<file path="config.mk">
export PLATFORM = asap7
export DESIGN_NAME = cam_clk_sequencer
export DESIGN_NICKNAME = d
export VERILOG_FILES = /design/src/rtl/cam_clk_pkg.sv /design/src/rtl/xclk_gen.sv /design/src/rtl/cam_clk_sequencer.sv
export SDC_FILE = /design/constraint.sdc
export NUM_CORES = 1
export LEC_CHECK = 0
export ABC_AREA = 1
export ABC_CLOCK_PERIOD_IN_PS = 280
export BUFFER_PORTS_ARGS = -buffer_cell BUFx2_ASAP7_75t_R
export CAP_MARGIN = 30
export CORE_AREA = 1 1 8.5 16.1
export CORNER = BC
export CTS_CLUSTER_DIAMETER = 50
export DETAILED_ROUTE_END_ITERATION = 7
export DIE_AREA = 0 0 9.5 17.1
export GPL_TIMING_DRIVEN = 1
export HOLD_SLACK_MARGIN = 15.0
export MAX_ROUTING_LAYER = M5
export PLACE_DENSITY = 0.7
export RECOVER_POWER = 25
export SETUP_SLACK_MARGIN = 10.0
export SYNTH_ARGS = -nofsm -noshare
export SYNTH_HDL_FRONTEND = slang
export SYNTH_SLANG_ARGS = --single-unit
</file>
<file path="constraint.sdc">
# times in ps, capacitances in fF
create_clock -name in_clk -period 280 [get_ports in_clk]
set_input_delay 56 -clock in_clk [delete_from_list [all_inputs] [get_ports in_clk]]
set_output_delay 56 -clock in_clk [all_outputs]
set_load 5 [all_outputs]
</file>
<file path="src/rtl/cam_clk_pkg.sv">
// +----------------------------------------------------------------------------+
// | cam_clk_pkg                                                                |
// | Shared types and widths for the camera clock / power-up sequencer.         |
// | Rev 1.0                                                                    |
// +----------------------------------------------------------------------------+
`default_nettype none

package cam_clk_pkg;
  localparam int DIV_W   = 10;
  localparam int TIMER_W = 24;

  typedef enum logic [2:0] {
    OFF      = 3'd0,
    CLK_ON   = 3'd1,
    RST_HOLD = 3'd2,
    BOOT     = 3'd3,
    READY    = 3'd4
  } seq_state_t;
endpackage

`default_nettype wire

</file>
<file path="src/rtl/xclk_gen.sv">
// +----------------------------------------------------------------------------+
// | xclk_gen                                                                   |
// | Half-period counter and toggle producing XCLK; ratio reloads glitch-free.  |
// | Rev 1.0                                                                    |
// +----------------------------------------------------------------------------+
`default_nettype none

module xclk_gen #(
  parameter int               DIV_W       = 10,
  parameter logic [DIV_W-1:0] DEFAULT_DIV = '0
) (
  input  logic             in_clk,
  input  logic             reset,
  input  logic             i_en,
  input  logic             i_load,
  input  logic [DIV_W-1:0] i_div,
  output logic             o_xclk,
  output logic             o_fall_evt
);

  logic [DIV_W-1:0] r_cnt;
  logic [DIV_W-1:0] r_div;
  logic             r_xclk;
  logic             w_wrap;

  assign w_wrap     = i_en && (r_cnt == r_div);
  assign o_fall_evt = w_wrap && r_xclk;
  assign o_xclk     = r_xclk;

  // A new ratio only takes effect where a low phase starts from zero, so no runt pulse.
  always_ff @(posedge in_clk) begin
    if (reset) begin
      r_cnt  <= '0;
      r_div  <= DEFAULT_DIV;
      r_xclk <= 1'b0;
    end else if (!i_en) begin
      r_cnt  <= '0;
      r_xclk <= 1'b0;
      if (i_load) begin
        r_div <= i_div;
      end
    end else if (w_wrap) begin
      r_cnt  <= '0;
      r_xclk <= ~r_xclk;
      if (i_load && r_xclk) begin
        r_div <= i_div;
      end
    end else begin
      r_cnt <= r_cnt + DIV_W'(1);
    end
  end

endmodule

`default_nettype wire

</file>
<file path="src/rtl/cam_clk_sequencer.sv">
// +----------------------------------------------------------------------------+
// | cam_clk_sequencer                                                          |
// | Camera XCLK generation, timed PWDN/RESET power-up and ratio handshake.     |
// | Rev 1.0                                                                    |
// +----------------------------------------------------------------------------+
`default_nettype none

module cam_clk_sequencer #(
  parameter int                 DIV_W       = cam_clk_pkg::DIV_W,
  parameter logic [DIV_W-1:0]   DEFAULT_DIV = '0,
  parameter logic [23:0]        T_PWDN      = 24'd50000,
  parameter logic [23:0]        T_RST       = 24'd50000,
  parameter logic [23:0]        T_BOOT      = 24'd50000
) (
  input  logic             in_clk,
  input  logic             reset,
  input  logic             start,
  input  logic             stop,
  input  logic             cfg_valid,
  input  logic [DIV_W-1:0] cfg_div,
  output logic             cfg_ready,
  output logic             xclk,
  output logic             cam_pwdn,
  output logic             cam_rst_n,
  output logic             cam_ready,
  output logic             busy
);

  import cam_clk_pkg::*;

  seq_state_t         r_state;
  seq_state_t         w_next;
  logic [TIMER_W-1:0] r_timer;
  logic [TIMER_W-1:0] w_timer_load;
  logic               r_pend_valid;
  logic [DIV_W-1:0]   r_pend_div;
  logic               r_pwdn;
  logic               r_rst_n;
  logic               r_ready;
  logic               r_busy;
  logic               w_gen_en;
  logic               w_fall_evt;
  logic               w_load;

  always_ff @(posedge in_clk) begin
    if (reset) begin
      r_state <= OFF;
    end else begin
      r_state <= w_next;
    end
  end

  always_comb begin
    w_next       = r_state;
    w_timer_load = '0;
    case (r_state)
      OFF:      if (start) w_next = CLK_ON;
      CLK_ON:   if (r_timer == '0) w_next = RST_HOLD;
      RST_HOLD: if (r_timer == '0) w_next = BOOT;
      BOOT:     if (r_timer == '0) w_next = READY;
      READY:    w_next = READY;
      default:  w_next = OFF;
    endcase
    // stop overrides everything, including a simultaneous start
    if (stop) begin
      w_next = OFF;
    end
    case (w_next)
      CLK_ON:   w_timer_load = T_PWDN - TIMER_W'(1);
      RST_HOLD: w_timer_load = T_RST  - TIMER_W'(1);
      BOOT:     w_timer_load = T_BOOT - TIMER_W'(1);
      default:  w_timer_load = '0;
    endcase
  end

  always_ff @(posedge in_clk) begin
    if (reset) begin
      r_timer <= '0;
    end else if (w_next != r_state) begin
      r_timer <= w_timer_load;
    end else if (r_timer != '0) begin
      r_timer <= r_timer - TIMER_W'(1);
    end
  end

  always_ff @(posedge in_clk) begin
    if (reset) begin
      r_pwdn  <= 1'b1;
      r_rst_n <= 1'b0;
      r_ready <= 1'b0;
      r_busy  <= 1'b0;
    end else begin
      r_pwdn  <= (w_next == OFF) || (w_next == CLK_ON);
      r_rst_n <= (w_next == BOOT) || (w_next == READY);
      r_ready <= (w_next == READY);
      r_busy  <= (w_next == CLK_ON) || (w_next == RST_HOLD) || (w_next == BOOT);
    end
  end

  // Divider is held off during OFF and on the stop edge so XCLK lands low at OFF entry.
  assign w_gen_en = (r_state != OFF) && !stop;
  assign w_load   = r_pend_valid && (!w_gen_en || w_fall_evt);

  always_ff @(posedge in_clk) begin
    if (reset) begin
      r_pend_valid <= 1'b0;
      r_pend_div   <= '0;
    end else if (w_load) begin
      r_pend_valid <= 1'b0;
    end else if (cfg_valid && !r_pend_valid) begin
      r_pend_valid <= 1'b1;
      r_pend_div   <= cfg_div;
    end
  end

  xclk_gen #(
    .DIV_W       (DIV_W),
    .DEFAULT_DIV (DEFAULT_DIV)
  ) u_xclk_gen (
    .in_clk     (in_clk),
    .reset      (reset),
    .i_en       (w_gen_en),
    .i_load     (w_load),
    .i_div      (r_pend_div),
    .o_xclk     (xclk),
    .o_fall_evt (w_fall_evt)
  );

  assign cfg_ready = !r_pend_valid;
  assign cam_pwdn  = r_pwdn;
  assign cam_rst_n = r_rst_n;
  assign cam_ready = r_ready;
  assign busy      = r_busy;

endmodule

`default_nettype wire

</file>
<file path="asap7_excerpts/config.mk">
# Some lines of asap7/config.mk
# The design's config.mk overrides what is set with ?=.
export DONT_USE_CELLS          = *x1p*_ASAP7* *xp*_ASAP7*
export DONT_USE_CELLS          += SDF* ICG*
export IO_PLACER_H             ?= M4
export IO_PLACER_V             ?= M5
export PLACE_DENSITY ?= 0.60
export MIN_ROUTING_LAYER       ?= M2
export MIN_CLK_ROUTING_LAYER   ?= M4
export MAX_ROUTING_LAYER       ?= M7
</file>
<file path="asap7_excerpts/tech.lef">
# Some lines of asap7/lef/asap7_tech_1x_201209.lef
LAYER M2
  TYPE ROUTING ;
  DIRECTION HORIZONTAL ;
  WIDTH 0.018 ;
  PITCH 0.045 0.036 ;
END M2
LAYER M3
  TYPE ROUTING ;
  DIRECTION VERTICAL ;
  PITCH 0.036 ;
  WIDTH 0.018 ;
END M3
LAYER M4
  TYPE ROUTING ;
  DIRECTION HORIZONTAL ;
  PITCH 0.048 ;
  WIDTH 0.024 ;
END M4
LAYER M5
  TYPE ROUTING ;
  DIRECTION VERTICAL ;
  PITCH 0.048 ;
  WIDTH 0.024 ;
END M5
LAYER M6
  TYPE ROUTING ;
  DIRECTION HORIZONTAL ;
  PITCH 0.064 ;
  WIDTH 0.032 ;
END M6
LAYER M7
  TYPE ROUTING ;
  DIRECTION VERTICAL ;
  PITCH 0.064 ;
  WIDTH 0.032 ;
  TYPE ROUTING ;
  DIRECTION VERTICAL ;
END M7
# Some lines of asap7/lef/asap7sc7p5t_28_R_1x_220121a.lef
SITE asap7sc7p5t
  CLASS CORE ;
  SIZE 0.054 BY 0.270 ;
END asap7sc7p5t
</file>
<file path="asap7_excerpts/setRC.tcl">
# Some lines of asap7/setRC.tcl
# Resistance in kohm and capacitance in fF, per um of wire. Final timing uses extracted values instead.
set_layer_rc -layer M2 -resistance 4.62311E-02 -capacitance 1.84542E-01
set_layer_rc -layer M3 -resistance 3.63251E-02 -capacitance 1.53955E-01
set_layer_rc -layer M4 -resistance 2.03083E-02 -capacitance 1.89434E-01
set_layer_rc -layer M5 -resistance 1.93005E-02 -capacitance 1.71593E-01
set_layer_rc -layer M6 -resistance 1.18619E-02 -capacitance 1.76146E-01
set_layer_rc -layer M7 -resistance 1.25311E-02 -capacitance 1.47030E-01
set_wire_rc -signal -resistance 3.23151E-02 -capacitance 1.73323E-01
set_wire_rc -clock -resistance 5.13971E-02 -capacitance 1.44549E-01
</file>
<file path="asap7_excerpts/cells.lib">
/* Excerpt of the cell library that the flow read, with its values unchanged. It holds, for a
   selection of cell families, the type with the most instances after synthesis (run 1). It also
   covers part of the worst setup path after layout (run 1). Some of that path's arcs have their
   delay table, in full. Units and nominal conditions, the same in each file, are given once.
   Everything else is left out. */
/* asap7/lib/NLDM/asap7sc7p5t_AO_RVT_FF_nldm_211120.lib.gz */
library (asap7sc7p5t_AO_RVT_FF_nldm_211120) {
  delay_model : table_lookup;
  capacitive_load_unit (1,ff);
  leakage_power_unit : "1pW";
  time_unit : "1ps";
  voltage_unit : "1V";
  nom_temperature : 0;
  nom_voltage : 0.77;
  operating_conditions (PVT_0P77V_0C) {
    process : 1;
    temperature : 0;
    voltage : 0.77;
  }
  cell (AOI21x1_ASAP7_75t_R) {
    area : 0.11664;
    leakage_power () {
      value : 80.7926;
    }
    pin (Y) {
      direction : output;
      function : "(!A1 * !B) + (!A2 * !B)";
    }
    pin (A1) {
      direction : input;
      capacitance : 1.23979;
    }
    pin (A2) {
      direction : input;
      capacitance : 1.08977;
    }
    pin (B) {
      direction : input;
      capacitance : 1.24162;
    }
  }
}
/* asap7/lib/NLDM/asap7sc7p5t_INVBUF_RVT_FF_nldm_220122.lib.gz */
library (asap7sc7p5t_INVBUF_RVT_FF_nldm_211120) {
  lu_table_template (delay_template_7x7_x1) {
    variable_1 : input_net_transition;
    variable_2 : total_output_net_capacitance;
  }
  cell (INVx1_ASAP7_75t_R) {
    area : 0.04374;
    leakage_power () {
      value : 32.6162;
    }
    pin (Y) {
      direction : output;
      function : "!A";
    }
    pin (A) {
      direction : input;
      capacitance : 0.683716;
    }
  }
  cell (INVx2_ASAP7_75t_R) {
    area : 0.05832;
    pin (Y) {
      direction : output;
      function : "!A";
      timing () {
        related_pin : "A";
        timing_sense : negative_unate;
        timing_type : combinational;
        cell_rise (delay_template_7x7_x1) {
          index_1 ("5, 10, 20, 40, 80, 160, 320");
          index_2 ("1.44, 2.88, 5.76, 11.52, 23.04, 46.08, 92.16");
          values ( \
            "4.89116, 6.83512, 10.7036, 18.2808, 33.4802, 63.7118, 124.294", \
            "6.27745, 8.52927, 12.3304, 19.9639, 35.1223, 65.3697, 125.889", \
            "8.25895, 11.2629, 15.8389, 23.4689, 38.5453, 68.7406, 129.233", \
            "10.978, 14.9511, 21.1601, 30.3434, 45.7047, 75.9444, 136.188", \
            "14.7425, 20.1642, 28.4331, 40.8575, 59.4439, 89.9515, 150.031", \
            "20.3441, 27.3995, 38.5863, 55.3843, 80.322, 117.479, 178.268", \
            "28.7247, 38.2065, 52.6754, 75.2637, 109.333, 159.068, 234.122" \
          );
        }
      }
    }
    pin (A) {
      direction : input;
      capacitance : 1.32045;
    }
  }
}
/* asap7/lib/NLDM/asap7sc7p5t_SIMPLE_RVT_FF_nldm_211120.lib.gz */
library (asap7sc7p5t_SIMPLE_RVT_FF_nldm_250407) {
  lu_table_template (delay_template_7x7) {
    variable_1 : input_net_transition;
    variable_2 : total_output_net_capacitance;
  }
  cell (NAND2x1_ASAP7_75t_R) {
    area : 0.08748;
    cell_leakage_power : 73.0228;
    leakage_power () {
      value : 73.0228;
    }
    pin (Y) {
      direction : output;
      function : "(!A) + (!B)";
    }
    pin (A) {
      direction : input;
      capacitance : 1.07898;
    }
    pin (B) {
      direction : input;
      capacitance : 1.08055;
    }
  }
  cell (NAND2x2_ASAP7_75t_R) {
    area : 0.1458;
    pin (Y) {
      direction : output;
      function : "(!A) + (!B)";
      timing () {
        related_pin : "A";
        timing_sense : negative_unate;
        timing_type : combinational;
        cell_rise (delay_template_7x7) {
          index_1 ("5, 10, 20, 40, 80, 160, 320");
          index_2 ("1.44, 2.88, 5.76, 11.52, 23.04, 46.08, 92.16");
          values ( \
            "7.70223, 9.71987, 13.6363, 21.3366, 36.6264, 67.135, 128.084", \
            "9.34862, 11.3785, 15.3199, 23.0438, 38.3531, 68.8662, 129.848", \
            "12.2252, 14.6549, 18.7669, 26.515, 41.8539, 72.3806, 133.367", \
            "16.3774, 19.5022, 24.8643, 33.517, 48.88, 79.4439, 140.475", \
            "22.4811, 26.5498, 33.5988, 44.9362, 62.9085, 93.5507, 154.657", \
            "31.7285, 37.1278, 46.3945, 61.2255, 84.9883, 121.485, 183.076", \
            "46.8582, 53.7978, 65.5195, 85.1937, 116.415, 164.683, 238.864" \
          );
        }
      }
    }
    pin (A) {
      direction : input;
      capacitance : 2.09909;
    }
    pin (B) {
      direction : input;
      capacitance : 2.22176;
    }
  }
  cell (NOR2x1_ASAP7_75t_R) {
    area : 0.08748;
    cell_leakage_power : 45.8729;
    leakage_power () {
      value : 45.8729;
    }
    pin (Y) {
      direction : output;
      function : "(!A * !B)";
    }
    pin (A) {
      direction : input;
      capacitance : 1.08944;
    }
    pin (B) {
      direction : input;
      capacitance : 1.10419;
    }
  }
  cell (NOR2x2_ASAP7_75t_R) {
    area : 0.1458;
    pin (Y) {
      direction : output;
      function : "(!A * !B)";
      timing () {
        related_pin : "A";
        timing_sense : negative_unate;
        timing_type : combinational;
        cell_fall (delay_template_7x7) {
          index_1 ("5, 10, 20, 40, 80, 160, 320");
          index_2 ("1.44, 2.88, 5.76, 11.52, 23.04, 46.08, 92.16");
          values ( \
            "6.93264, 8.73211, 12.1946, 18.9811, 32.4361, 59.2911, 112.931", \
            "8.44666, 10.2645, 13.7471, 20.5541, 34.041, 60.8854, 114.546", \
            "10.7156, 13.02, 16.8879, 23.7455, 37.2477, 64.1424, 117.774", \
            "13.7775, 16.8085, 21.8272, 29.9906, 43.7167, 70.5953, 124.258", \
            "17.9366, 21.8517, 28.4557, 39.1611, 55.9979, 83.5882, 137.283", \
            "23.6692, 28.6913, 37.2894, 51.4539, 73.5418, 107.884, 163.325", \
            "31.7071, 38.2692, 49.5177, 67.7089, 96.9505, 142.348, 211.687" \
          );
        }
      }
    }
    pin (A) {
      direction : input;
      capacitance : 2.10831;
    }
    pin (B) {
      direction : input;
      capacitance : 2.22658;
    }
  }
}
/* asap7/lib/NLDM/asap7sc7p5t_SEQ_RVT_FF_nldm_220123.lib */
library (asap7sc7p5t_SEQ_RVT_FF_nldm_220123) {
  cell (DFFHQNx1_ASAP7_75t_R) {
    area : 0.2916;
    leakage_power () {
      value : 150.698;
    }
    pin (QN) {
      direction : output;
      function : "IQN";
    }
    pin (CLK) {
      direction : input;
      capacitance : 0.52201;
    }
    pin (D) {
      direction : input;
      capacitance : 0.62135;
    }
    ff (IQN,IQNN) {
      clocked_on : "CLK";
      next_state : "!D";
    }
  }
}
</file>
# ---- Word-level counts from Yosys, hierarchy flattened
# Index checks and enable logic that the tools add are counted.
# Widths: inputs -> output; s select.
dict set report word_totals {
  ff_bits 63
  out_inout_bits 6
  wordCells 68
}
dict set report op_classes {
  n_addsub 2
  eq_ne 12
  muxes 13
  n_bitwise 3
  n_reduce_logical 27
}
# cell count
set op_table {}
lappend op_table {{$mux 24} 2}
lappend op_table {{$mux 10} 4}
lappend op_table {{$logic_not 24->1} 1}
lappend op_table {{$reduce_bool 24->1} 1}
lappend op_table {{$sub 24x1->24 const B} 1}
lappend op_table {{$mux 16} 1}
lappend op_table {{$mux 3} 5}
lappend op_table {{$pmux 3 s5} 1}
lappend op_table {{$eq 3x2->1 const B} 4}
lappend op_table {{$add 10x1->10 const B} 1}
lappend op_table {{$eq 10x10->1} 1}
lappend op_table {{$eq 3x1->1 const B} 2}
lappend op_table {{$eq 3x3->1 const B} 2}
lappend op_table {{$logic_and 1x1->1} 6}
lappend op_table {{$logic_not 3->1} 2}
lappend op_table {{$reduce_or 3->1} 2}
lappend op_table {{$logic_or 1x1->1} 5}
lappend op_table {{$ne 2x2->1 const B} 2}
lappend op_table {{$reduce_bool 2->1} 2}
lappend op_table {{$reduce_or 2->1} 2}
lappend op_table {{$logic_not 1->1} 3}
lappend op_table {{$ne 3x3->1} 1}
lappend op_table {{$not 1->1} 3}
lappend op_table {{$reduce_and 3->1} 1}
lappend op_table {{other kinds (2)} 2}

# ---- Depth between registers and ports, before layout
# Gate-level depths: netlist (run 1).
dict set report logic_depth {
  word_depth 10
  ltp_mapped 11
  ltp_nobuf 11
}

# ---- Hierarchy
# From an unflattened synthesis (run 1), not the netlist that was laid out.
dict set report unflattened {
  hier_cells 390
  hier_area_um2 51.963
}
# module instances cells_each area_per_inst_um2 seq_area_each_um2
set modules_own_cells {}
lappend modules_own_cells {cam_clk_sequencer 1 248 32.338 11.956}
lappend modules_own_cells {xclk_gen 1 142 19.625 6.124}

# ---- Least setup slack after synthesis (run 1)
# OpenSTA, ideal clock, no wires.
dict set report synth_path {
  kind {register to register}
  start {register r_timer[0]}
  end {register r_timer[14]}
  setup_ps 15.1
  t_arrival_ps 248.2
  path_slack_ps 16.7
  stages_incl_launch_ff 11
  path_cell_list {DFFHQNx1 NAND2x2 NOR2x2 NAND2x2 NOR3x2 NAND2x2 AOI21x1 NOR2x2 AOI21x1 OAI21x1 INVx2}
}
dict set report synth_via {
  elab_chain_len 8
  word_cells_on_any_way 17
  classes_between {1 x add/sub; 4 x eq/ne; 8 x mux; 4 x reduce/logical}
}
# element line
set synth_lines {}
lappend synth_lines {{start, declared} cam_clk_sequencer.sv:33} ;# logic [TIMER_W-1:0] r_timer;
lappend synth_lines {{start signal, assigned} cam_clk_sequencer.sv:80} ;# r_timer <= w_timer_load;
lappend synth_lines {{start signal, assigned} cam_clk_sequencer.sv:82} ;# r_timer <= r_timer - TIMER_W'(1);
lappend synth_lines {{$logic_not 24->1} {cam_clk_sequencer.sv:58, cam_clk_sequencer.sv:59, cam_clk_sequencer.sv:60}}
lappend synth_lines {{$mux 3 (on tied branches)} {cam_clk_sequencer.sv:60, cam_clk_sequencer.sv:58, cam_clk_sequencer.sv:59}}
lappend synth_lines {{$pmux 3 s5} cam_clk_sequencer.sv:56} ;# case (r_state)
lappend synth_lines {{$mux 3} cam_clk_sequencer.sv:65} ;# if (stop) begin
lappend synth_lines {{$eq 3x1->1 / $eq 3x2->1 (equally long branches)} cam_clk_sequencer.sv:68} ;# case (w_next)
lappend synth_lines {{$reduce_or 3->1 (no line)} n/a}
lappend synth_lines {{$mux 16} cam_clk_sequencer.sv:68}
lappend synth_lines {{$mux 24} cam_clk_sequencer.sv:79} ;# end else if (w_next != r_state) begin
# Parallel ways exist; a longest one is shown, timed or not. The select of a mux whose other input is x is not followed.
# A chain may end at the register's enable or synchronous reset.

# ---- Worst setup path in the final report (run 1)
dict set report layout_path {
  start {register r_timer[0]}
  end {register r_timer[15]}
}
# The elaborated chain is that of the path after synthesis.

# ---- Use of the excerpt's cells after synthesis (run 1)
# lib_cell count area_um2
set synth_cells_by_type {}
lappend synth_cells_by_type {DFFHQNx1 62 18.079}
lappend synth_cells_by_type {INVx1 55 2.406}
lappend synth_cells_by_type {NAND2x1 41 3.587}
lappend synth_cells_by_type {NOR2x1 38 3.324}
lappend synth_cells_by_type {AOI21x1 22 2.566}
lappend synth_cells_by_type {INVx2 7 0.408}
lappend synth_cells_by_type {NAND2x2 5 0.729}
lappend synth_cells_by_type {NOR2x2 5 0.729}
lappend synth_cells_by_type {{types not in the excerpt (22)} 138 17.219}
lappend synth_cells_by_type {{all cells} 373 49.047}

# ---- Slew, load and delay along the final worst setup path (run 1)
# Extracted parasitics: loads include the wires, and delays are computed at the effective capacitance, not at the whole load.
dict set report layout_path_start {
  kind {register to register}
  launch_clock_arrival_ps 45.9
}
# lib_cell pins edges wire_delay_in_ps input_transition_ps fanout output_load_fF arc_delay_ps t_out_ps
set layout_path_arcs {}
lappend layout_path_arcs {DFFHQNx1 {CLK to QN} {rise to fall} 0.0 16.1 2 2.83 44.4 90.3}
lappend layout_path_arcs {NAND2x2 {A to Y} {fall to rise} 0.2 24.8 4 5.39 19.3 109.8}
lappend layout_path_arcs {NOR2x2 {A to Y} {rise to fall} 0.9 24.8 4 5.21 17.1 127.8}
lappend layout_path_arcs {NAND2x2 {A to Y} {fall to rise} 0.5 21.0 6 9.69 23.9 152.2}
lappend layout_path_arcs {NOR2x2 {A to Y} {rise to fall} 1.1 36.8 5 5.33 19.9 173.2}
lappend layout_path_arcs {NAND2x1 {B to Y} {fall to rise} 0.5 24.5 4 4.24 22.1 195.8}
lappend layout_path_arcs {NOR2x1 {B to Y} {rise to fall} 0.5 31.6 3 3.76 20.4 216.7}
lappend layout_path_arcs {AOI21x1 {A2 to Y} {fall to rise} 0.4 26.5 3 3.65 19.9 237.0}
lappend layout_path_arcs {AOI21x1 {A2 to Y} {rise to fall} 0.3 30.5 2 3.76 16.6 253.8}
lappend layout_path_arcs {NOR2x2 {B to Y} {fall to rise} 0.3 24.3 6 7.24 19.3 273.5}
lappend layout_path_arcs {OAI21x1 {A2 to Y} {rise to fall} 0.4 28.7 1 1.35 10.9 284.7}
lappend layout_path_arcs {INVx2 {A to Y} {fall to rise} 0.1 19.9 1 0.71 6.7 291.5}
dict set report layout_path_end {
  t_arrival_ps 291.6
  required_time_ps 318.5
  path_slack_ps 26.9
}

==> metrics.md, run 1 <==
| Metric | Value |
|---|---|
| CTS tree | done |
| CTS root buf | BUFx4 |
| Final-report setup violation count | 0 |
| Most used DFF post-synth | DFFHQNx1 |
| Core Region | 111 um^2 |
| PortBufs | 20 |
| Peak VDD IR | 7.74 mV |
| CP Data Arrival Time | 292 ps |
| Site row count | 55 |
| Sequential-to-total area share from yosys stat | 36.9% |
| Synth cell types | 30 |
| Avg WL per Cell | 1.55 um |
| Fmax | 3950 MHz |
| Synth Register Bits | 62 |
| Slowest CP cell | DFFHQNx1 |
| Post-route setup slack | 26.9 ps |
| Final Non-Filler Cells | 516 |
| Die W | 9.50 um |
| Top post-synthesis cells by area | DFFHQNx1 37%, NAND2x1 7.3%, NOR2x1 6.8% |
| Final nets | 416 |
| Total global routing overflow | 0 |
| HP Class | in -> reg |
| Status | completed |
| Via count of the routed design | 2939 |
| Area leader, netlist | DFFHQNx1 |
| Placer Congestion | 0.564 |
| FFs w/ async S/R, synth | 0% |
| Number of global-route vias before repair | 3054 |
| Max_slew headroom | 59.2% |
| CP Max Fanout | 6 |
| CP endpoint kind | flop |
| Via density per instance | 5.70 |
| Netlist Area Pre-Place | 49.0 um^2 |
| # hold bufs at CTS | 0 |
| PostCTS Resize Cnt | 0 |
| GRT Max-Usage Layer | M3 |
| First-pass iteration count of the detailed router | 2 |
| Sink Count | 62 |
| P&R area growth vs syn | 13.8% |
| 1st-iter DRT viols | 16 |
| Clk Latency, worst-skew pair | 46 ps |
| R2r setup slk | 27 ps |
| Largest net degree at the start of global routing | 22 |
| Dpl cells | 496 |
| Cell mode on critical path | NOR2x2 |
| Leakage | 32.7 nW |
| Total die area | 162 um^2 |
| M2 global-route usage | 10.5% |
| H-tree Lvls | 3 |
| Place WS | 8.16 ps |
| M4 global-route usage | 1.72% |
| Buf+Inv Stages, Crit Path | 1 |
| DIE HEIGHT | 17.1 um |
| Initial core utilization | 44.3% |
| I/O pins | 21 |
| Fraction of layout cells with a size suffix above 1 | 25.6% |
| Worst Skew | 2.84 ps |
| Critical path launch point type | flop |
| Diode count | 0 |
| Final Hold Viols | 0 |
| CP Class | reg -> reg |
| Max-slew violations | 0 |
| Cells after synthesis | 373 |
| PwrDens | 28300 nW/um^2 |
| CP max stage delay | 44 ps |
| Slew at the pin closest to its max-slew limit | 131 ps |
| RSZ-0062 raised after global routing | no |
| Final antenna-violating net count | 0 |
| YS warnings | 1 |
| Post-route setup TNS | 0 ps |
| Crit path from | r_timer[0] |
| Reg clk slew, reported paths | 16 ps |
| DRC viols | 0 |
| Clk buf depth | 2 |
| Post-synth top area share | 36.9% |
| Dpl hpwl | 649 um |
| Synth top cells by count | 62 x DFFHQNx1, 55 x INVx1, 41 x NAND2x1 |
| Required time worst endpoint | 318 ps |
| Total Wirelength | 799 um |
| First-pass GRT wire length | 1350 um |
| Hold Crit Start | reset |
| Synth Net Count | 388 |
| Final Critical Period | 253 ps |
| Mean post-synth cell area | 0.131 um^2 |
| Crit-path cells | NAND2x2, NOR2x2, NAND2x2, NOR2x2, NAND2x1, NOR2x1, AOI21x1, AOI21x1, NOR2x2, OAI21x1, INVx2 |
| Gr usage total | 8.59% |
| M3 Track Usage GR | 16.2% |
| Delay-heaviest family, CP | simple AND/OR/NAND/NOR gates |
| Max-cap viol count | 0 |
| Most common cell in the netlist | DFFHQNx1 |
| Reg2Reg Launch Point | r_timer[0] |
| Period utilization | 90.4% |
| CTS buffer count | 9 |
worst register-to-register path, stage by stage, from the launching register on:
cell and delay [ps]:
DFFHQNx1 44, NAND2x2 20, NOR2x2 18, NAND2x2 24
NOR2x2 21, NAND2x1 23, NOR2x1 21, AOI21x1 20
AOI21x1 17, NOR2x2 20, OAI21x1 11, INVx2 7
placed cells by master, fill, tap and decap left out, types with 16 or more instances in the layout:
| cell type | instances |
|---|---|
| NAND2x1 | 41 |
| DFFHQNx1 | 62 |
| OAI21x1 | 21 |
| NAND3x1 | 16 |
| AOI21x1 | 22 |
| NOR2x1 | 38 |
| BUFx2 | 22 |
| INVx1 | 56 |
| AND3x1 | 17 |
routing by layer:
metal | part of all wire (%) | vias up | wire length, um
M1 | - | 1255 | -
M5 | 3.5 | 0 | 28
M2 | 30 | 1575 | 242
M6 | 0 | 0 | 0
M3 | 62 | 82 | 498
M4 | 3.8 | 27 | 30
M7 | 0 | - | 0
power breakdown:
group          switching [W]  internal [W]
Combinational       0.000431      0.000335
Clock               0.000125      0.000202
Sequential         0.0000524      0.000433
Total               0.000608      0.000969
repair_timing:
item / CTS / global route
setup buffers: 3 / 1
endpoints found under the setup margin: 11 / 10
cloned: 0 / 0
pin swaps: 1 / 1
layout make-up:
| cell class | count | area (um^2) |
|---|---|---|
| Fill cell | 623 | 54.8 |
| Clock buffer | 16 | 2.25 |
| Tap cell | 110 | 3.21 |
| Multi-Input combinational cell | 236 | 27.1 |
| Sequential cell | 62 | 18.1 |
| Inverter | 62 | 2.80 |
| Timing Repair Buffer | 30 | 2.38 |
state kept, by name, summed over array words and instances, names as in the netlist:
name,flops
r_pend_div,10
busy,1
r_pend_valid,1
r_timer,24
cam_pwdn,1
u_xclk_gen.r_cnt,10
r_state,3
u_xclk_gen.o_xclk,1
cam_rst_n,1
u_xclk_gen.r_div,10
stage by stage:
stage	cell area, um^2	hold WS, ps	total power [W]	util (%)
after CTS	55.8	21.8	0.00159	50.4
after detailed placement	53.2	42.3	0.00126	48.1
after floorplan	49.0	40.4	0.00119	-
after global placement	53.2	41.9	0.00125	48.1
after global routing	55.8	21.0	0.00163	50.4
final	55.8	22.3	0.00158	50.4
final timing paths:
path,endpoint,cells after the start
max,r_timer[15],11
min,busy,2
max reg2reg,r_timer[15],11
min reg2reg,r_timer[23],1
cell families after synthesis:
| family | Yosys count | synth area share, % |
|---|---|---|
| buf+inv | 75 | 7.85 |
| simple gates | 143 | 31.2 |
| xor+xnor | 19 | 6.21 |
| compound gates | 74 | 17.8 |
| flops | 62 | 36.9 |
No activity file was read; power rests on OpenSTA's default activity.
==> run 2: changes to the inputs <==
--- a/config.mk
+++ b/config.mk
@@ -19,6 +19,7 @@
 export MAX_ROUTING_LAYER = M5
 export PLACE_DENSITY = 0.7
 export RECOVER_POWER = 25
+export REMOVE_ABC_BUFFERS = 1
 export SETUP_SLACK_MARGIN = 10.0
 export SYNTH_ARGS = -nofsm -noshare
 export SYNTH_HDL_FRONTEND = slang
==> run 2 against run 1 <==
Design area fell by 0.13%. Sequential power barely moved. Largest power group unchanged. Critical path depth fell by 1.
==> metrics.md, run 2 (synthesis gave the netlist of run 1 again) <==
| Metric | Value |
|---|---|
| Status | completed |
| Dpl hpwl | 610 um (-6.0%) |
| Required time worst endpoint | 324 ps (+6 ps) |
| Period utilization | 92.1% (+1.8 points) |
| Dpl cells | 496 (unchanged) |
| P&R area growth vs syn | 13.7% |
| DRC viols | 0 (unchanged) |
| PostCTS Resize Cnt | 0 (unchanged) |
| Largest net degree at the start of global routing | 22 (unchanged) |
| H-tree Lvls | 3 (unchanged) |
| DP Area | 53.2 um^2 (unchanged) |
| Via density per instance | 5.68 (-0.36%) |
| Diode count | 0 (unchanged) |
| Die W | 9.50 um (unchanged) |
| CP Class | reg -> reg |
| Gr usage total | 8.19% (-0.40 points) |
| Hold Crit Start | reset |
| Avg WL per Cell | 1.48 um (-4.3%) |
| Final Hold Viols | 0 (unchanged) |
| Final nets | 417 (+0.24%) |
| R2r setup slk | 22 ps (-5 ps) |
| Reg clk slew, reported paths | 16 ps (about the same) |
| PortBufs | 20 (unchanged) |
| Critical Path End | r_timer[9] |
| 1st-iter DRT viols | 55 (+39) |
| Commonest non-fill, non-tap cell in the layout | DFFHQNx1 |
| HP Class | in -> reg |
| DIE HEIGHT | 17.1 um (unchanged) |
| CP Max Fanout | 6 (unchanged) |
| CTS root buf | BUFx4 |
| Total power | 0.00156 W (-0.90%) |
| Fmax | 3880 MHz (-1.9%) |
| Fraction of layout cells with a size suffix above 1 | 25.6% (-0.063 points) |
| Core Region | 111 um^2 (unchanged) |
| Number of global-route vias before repair | 2992 (-2.0%) |
| CP Data Arrival Time | 302 ps (+11 ps) |
| Initial core utilization | 44.3% (unchanged) |
| Worst Skew | 2.82 ps (-0.0177 ps) |
| I/O pins | 21 (unchanged) |
| Reg2Reg Launch Point | r_timer[0] |
| CTS buffer count | 9 (unchanged) |
| Placer Congestion | 0.551 (-2.3%) |
| Via count of the routed design | 2934 (-0.17%) |
| Total Wirelength | 766 um (-4.1%) |
| Max_slew headroom | 59.9% (+0.76 points) |
| CP endpoint kind | flop |
| Crit path from | r_timer[0] |
| Commonest cells after routing, fill and taps aside | 62 x DFFHQNx1, 56 x INVx1, 41 x NAND2x1, 39 x NOR2x1 |
| First-pass iteration count of the detailed router | 2 (unchanged) |
| Sink Count | 62 (unchanged) |
| Final-report setup violation count | 0 (unchanged) |
| Clk buf depth | 2 (unchanged) |
| Site row count | 55 (unchanged) |
| Final Critical Period | 258 ps (+4.93 ps) |
| Total global routing overflow | 0 (unchanged) |
| # hold bufs at CTS | 0 (unchanged) |
| Peak VDD IR | 6.36 mV (-18%) |
| Most flop-heavy register | r_timer |
| Total die area | 162 um^2 (unchanged) |
| Leakage | 32.6 nW (-0.35%) |
| Max-cap viol count | 0 (unchanged) |
| Place WS | 15.1 ps (+6.93 ps) |
| RSZ-0062 raised after global routing | no |
| Clk Latency, worst-skew pair | 47 ps (about the same) |
| Slew at the pin closest to its max-slew limit | 128 ps (-2.44 ps) |
| Max reg flops | 24 (unchanged) |
| Post-route setup slack | 22.0 ps (-4.93 ps) |
| Max-slew violations | 0 (unchanged) |
| Final antenna-violating net count | 0 (unchanged) |
| Critical path launch point type | flop |
| Final Instance Area | 55.8 um^2 (-0.13%) |
| R2r worst-path depth | 10 (-1) |
| First-pass GRT wire length | 1290 um (-4.4%) |
| Worst R2R End | r_timer[9] |
| PwrDens | 28000 nW/um^2 (-0.77%) |
| Final Non-Filler Cells | 517 (+0.19%) |
| CTS tree | done |
run 2: changes by cell type in the layout (fill, tap and decap cells not counted):
cell / delta
BUFx4f: -3
NOR2x1: +1
BUFx6f: -1
INVx5: +1
BUFx3: +1
INVx3: +2
run 2: how the worst min path moves through the flow:
stage / cells after the start / end / slack [ps]
floorplan: 1 / r_timer[23] / 41
global placement: 1 / r_timer[23] / 42
detailed placement: 1 / r_timer[23] / 43
CTS: 2 / busy / 20
global route: 2 / busy / 19
finish: 2 / busy / 21
run 2: where the power goes:
part | total [W] | leakage (nW) | internal (W) | switching (W)
Combinational | 0.000760 | 20.7 | 0.000333 | 0.000428
Sequential | 0.000488 | 10.1 | 0.000433 | 0.0000556
Clock | 0.000315 | 1.82 | 0.000183 | 0.000132
run 2: stage by stage:
stage	hold slack, ps	setup TNS, ps	utilization [%]
after CTS	19.7	0	50.0
after floorplan	40.7	-1148	-
after detailed placement	42.9	0	48.1
after global routing	18.8	0	50.4
final	20.8	0	50.4
after global placement	41.8	0	48.1
run 2: cell type report:
type                       count  area, um^2
clock buffer                  13        1.90
timing repair buffer          30        2.32
sequential                    62        18.1
multi-input combinational    237        27.2
inverter                      62        2.80
clock inverter                 3       0.248
fill                         576        54.9
tap                          110        3.21
run 2: timing repair:
item / in CTS / in global routing
endpoints found under the setup margin: 0 / 17
setup buffers: 0 / 4
endpoints found under the hold margin: 0 / 0
run 2: layer usage:
metal	wire (um)	part of all wire [%]	track usage, %	vias to the layer above
M7	0	0	-	-
M6	0	0	-	0
M5	32	4.2	2.88	0
M4	36	4.7	2.18	27
M3	464	61	14.9	81
M2	233	30	10.2	1568
M1	-	-	-	1258
run 2: worst max-delay path, cell delays in order, from the launching register on:
cell	delay (ps)
DFFHQNx1	49
NAND2x2	22
NOR2x2	17
NAND2x2	24
NOR2x2	20
NAND2x1	18
AOI211x1	30
NOR2x1	28
NOR2x2	24
OAI21x1	14
INVx2	6
==> run 3: changes to the inputs <==
--- a/config.mk
+++ b/config.mk
@@ -5,16 +5,14 @@
 export SDC_FILE = /design/constraint.sdc
 export NUM_CORES = 1
 export LEC_CHECK = 0
-export ABC_AREA = 1
 export ABC_CLOCK_PERIOD_IN_PS = 280
 export BUFFER_PORTS_ARGS = -buffer_cell BUFx2_ASAP7_75t_R
 export CAP_MARGIN = 30
-export CORE_AREA = 1 1 8.5 16.1
+export CORE_AREA = 1 1 8.2 15.5
 export CORNER = BC
 export CTS_CLUSTER_DIAMETER = 50
 export DETAILED_ROUTE_END_ITERATION = 7
-export DIE_AREA = 0 0 9.5 17.1
-export GPL_TIMING_DRIVEN = 1
+export DIE_AREA = 0 0 9.2 16.5
 export HOLD_SLACK_MARGIN = 15.0
 export MAX_ROUTING_LAYER = M5
 export PLACE_DENSITY = 0.7
==> run 3 against run 2 <==
Die area shrank 6.6%. Sequential share of layout area increased by 3.1 points. Highest routed layer unchanged. Worst hold slack improved by 7.7 ps. Largest power group unchanged. Clock skew decreased by 0.30 ps. Synthesized cell count decreased by 14%. First-iteration DRC count up 64%. Total power down 12%. Critical path type unchanged. Sequential cell count did not move.
==> metrics.md, run 3 <==
| Metric | Value |
|---|---|
| Core Region | 102 um^2 (-7.8%) |
| # hold bufs at CTS | 0 (unchanged) |
| Final antenna-violating net count | 0 (unchanged) |
| Sink Count | 62 (unchanged) |
| CTS buffer count | 9 (unchanged) |
| PortBufs | 20 (unchanged) |
| Reg clk slew, reported paths | 16 ps (about the same) |
| Number of global-route vias before repair | 2803 (-6.3%) |
| R2r setup slk | 35 ps (+13 ps) |
| Via density per instance | 6.24 (+9.9%) |
| Most flop-heavy register | r_timer |
| Final Hold Viols | 0 (unchanged) |
| Via count of the routed design | 2800 (-4.6%) |
| Final Critical Period | 245 ps (-13.2 ps) |
| Final-report setup violation count | 0 (unchanged) |
| Mean post-synth cell area | 0.141 um^2 (+7.0%) |
| Dpl cells | 433 (-13%) |
| Peak VDD IR | 6.83 mV (+7.5%) |
| Die W | 9.20 um (-3.2%) |
| PostCTS Resize Cnt | 0 (unchanged) |
| Most common cell in the netlist | DFFHQNx1 |
| Hold Crit Start | cfg_div[4] |
| PwrDens | 27100 nW/um^2 (-3.4%) |
| Final Instance Area | 50.9 um^2 (-8.6%) |
| Final Non-Filler Cells | 449 (-13%) |
| Netlist Area Pre-Place | 45.0 um^2 (-8.2%) |
| R2r worst-path depth | 7 (-3) |
| Cells after synthesis | 320 (-14%) |
| DRC viols | 0 (unchanged) |
| Max_slew headroom | 61.6% (+1.7 points) |
| DIE HEIGHT | 16.5 um (-3.5%) |
| First-pass GRT wire length | 1210 um (-6.3%) |
| Synth top cells by count | 62 x DFFHQNx1, 31 x NAND2x1, 26 x AND2x2 |
| Required time worst endpoint | 316 ps (-8 ps) |
| Slew at the pin closest to its max-slew limit | 123 ps (-5.44 ps) |
| Dpl hpwl | 517 um (-15%) |
| YS warnings | 1 (unchanged) |
| Fmax | 4080 MHz (+5.4%) |
| H-tree Lvls | 3 (unchanged) |
| DP Area | 48.4 um^2 (-9.1%) |
| Max-cap viol count | 0 (unchanged) |
| Hold Path Stages | 2 (unchanged) |
| CP Data Arrival Time | 281 ps (-21 ps) |
| Worst Skew | 2.53 ps (-0.298 ps) |
| Worst R2R End | r_timer[2] |
| Total die area | 152 um^2 (-6.6%) |
| CTS root buf | BUFx4 |
| CP endpoint kind | flop |
| Fillers | 507 (-12%) |
| Fraction of layout cells with a size suffix above 1 | 36.7% (+11 points) |
| Max reg flops | 24 (unchanged) |
| Placer Congestion | 0.567 (+2.9%) |
| Initial core utilization | 44.2% (-0.17 points) |
| Leakage | 31.4 nW (-3.7%) |
| WHS Endpoint | r_pend_div[4] |
| Top post-synthesis cells by area | DFFHQNx1 40%, NAND2x1 6.0%, AND2x2 5.1% |
| CP Max Fanout | 13 (+7) |
| Largest net degree at the start of global routing | 21 (-4.5%) |
| First-pass iteration count of the detailed router | 4 (+2) |
| RSZ-0062 raised after global routing | no |
| 1st-iter DRT viols | 90 (+64%) |
| Avg WL per Cell | 1.55 um (+4.5%) |
| I/O pins | 21 (unchanged) |
| Commonest cells after routing, fill and taps aside | 62 x DFFHQNx1, 31 x NAND2x1, 26 x AND2x2, 24 x AND3x1, 21 x BUFx2 |
| Sequential-to-total area share from yosys stat | 40.1% (+3.3 points) |
| Gr usage total | 7.99% (-0.20 points) |
| Reg2Reg Launch Point | r_timer[0] |
| Clk buf depth | 2 (unchanged) |
| Synth Register Bits | 62 (unchanged) |
| CP Class | reg -> reg |
| Final nets | 353 (-15%) |
| Post-CTS Setup Inserts | 0 (unchanged) |
| P&R area growth vs syn | 13.1% |
| Post-synth top area share | 40.1% (+3.3 points) |
| Total Wirelength | 695 um (-9.3%) |
| Synth cell types | 33 (+10%) |
| Clk Latency, worst-skew pair | 46 ps (about the same) |
| CTS tree | done |
| Area leader, netlist | DFFHQNx1 |
| Hold slack | 28.5 ps (+7.74 ps) |
| Period utilization | 87.4% (-4.7 points) |
| Most used DFF post-synth | DFFHQNx1 |
| Status | completed |
| Critical path launch point type | flop |
| Post-route setup TNS | 0 ps (unchanged) |
| FFs w/ async S/R, synth | 0% (unchanged) |
| Max-slew violations | 0 (unchanged) |
| Total global routing overflow | 0 (unchanged) |
| Site row count | 53 (-3.6%) |
| Diode count | 0 (unchanged) |
| HP Class | in -> reg |
| Commonest non-fill, non-tap cell in the layout | DFFHQNx1 |
run 3: cell types whose count changed after synthesis, moves of 9 or more:
cell / previous run / this run
INVx1: 55 / 19
NOR3x1: 9 / 0
AND2x2: 3 / 26
NAND2x1: 41 / 31
OA21x2: 4 / 13
OAI21x1: 21 / 8
AOI21x1: 22 / 11
AOI221x1: 0 / 10
NAND3x1: 16 / 2
AND4x1: 1 / 11
NOR2x1: 38 / 10
run 3: worst max-delay path by stage:
stage,to,depth (start not counted),startpoint,slack (ps)
3_3_place_gp,r_pend_valid,6,stop,36
4_1_cts,r_timer[2],7,r_timer[0],36
3_5_place_dp,r_pend_valid,6,stop,33
2_1_floorplan,r_pend_valid,6,r_state[1],37
5_1_grt,r_timer[0],7,r_timer[0],29
6_report,r_timer[2],7,r_timer[0],35
run 3: worst max-delay path: stages (launching register included):
cell and delay, ps:
DFFHQNx1 53, AND4x1 52, NAND2x2 14, OR3x2 27, BUFx3 22, AO21x1 19, OA211x2 36, AOI21x1 10
run 3: logic make-up (layout without fill, tap and decap cells):
group	Yosys count	after routing	synth area share [%]
flip-flops	62	62	40.1
XOR/XNOR	17	17	6.05
AND/OR/NAND/NOR	132	132	28.3
AO/OA/AOI/OAI	73	73	20.2
buffers and inverters	36	59	5.31
run 3: layer usage:
metal | vias to the layer above | global-route usage (%) | wire length (um) | part of all wire, %
M1 | 1168 | - | - | -
M2 | 1531 | 13.9 | 314 | 45
M3 | 87 | 11.6 | 327 | 47
M4 | 14 | 2.04 | 36 | 5.2
M5 | 0 | 2.52 | 17 | 2.4
M6 | 0 | - | 0 | 0
M7 | - | - | 0 | 0
run 3: area by class of cell:
cell class	count	area (um^2)	share of cell area, %
clock buffers	14	2.42	4.75
clock inverters	2	0.146	0.286
inverters	19	0.831	1.63
multi-input cells	222	24.6	48.2
flip-flops and latches	62	18.1	35.5
well taps	106	3.09	6.07
repair buffers	24	1.81	3.55
run 3: power breakdown:
part / internal [W] / leakage, nW / switching [W]
registers: 0.000424 / 10.1 / 0.0000608
clock network: 0.000235 / 2.28 / 0.000130
logic: 0.000271 / 19.0 / 0.000260
total: 0.000930 / 31.4 / 0.000450
run 3: per-stage QoR:
stage	setup slack [ps]	power, W	util (%)
finish	35.1	0.00138	49.9
global placement	36.3	0.00102	47.4
global route	28.9	0.00142	49.9
floorplan	37.1	0.000969	-
detailed placement	32.5	0.00102	47.4
CTS	36.1	0.00138	49.9
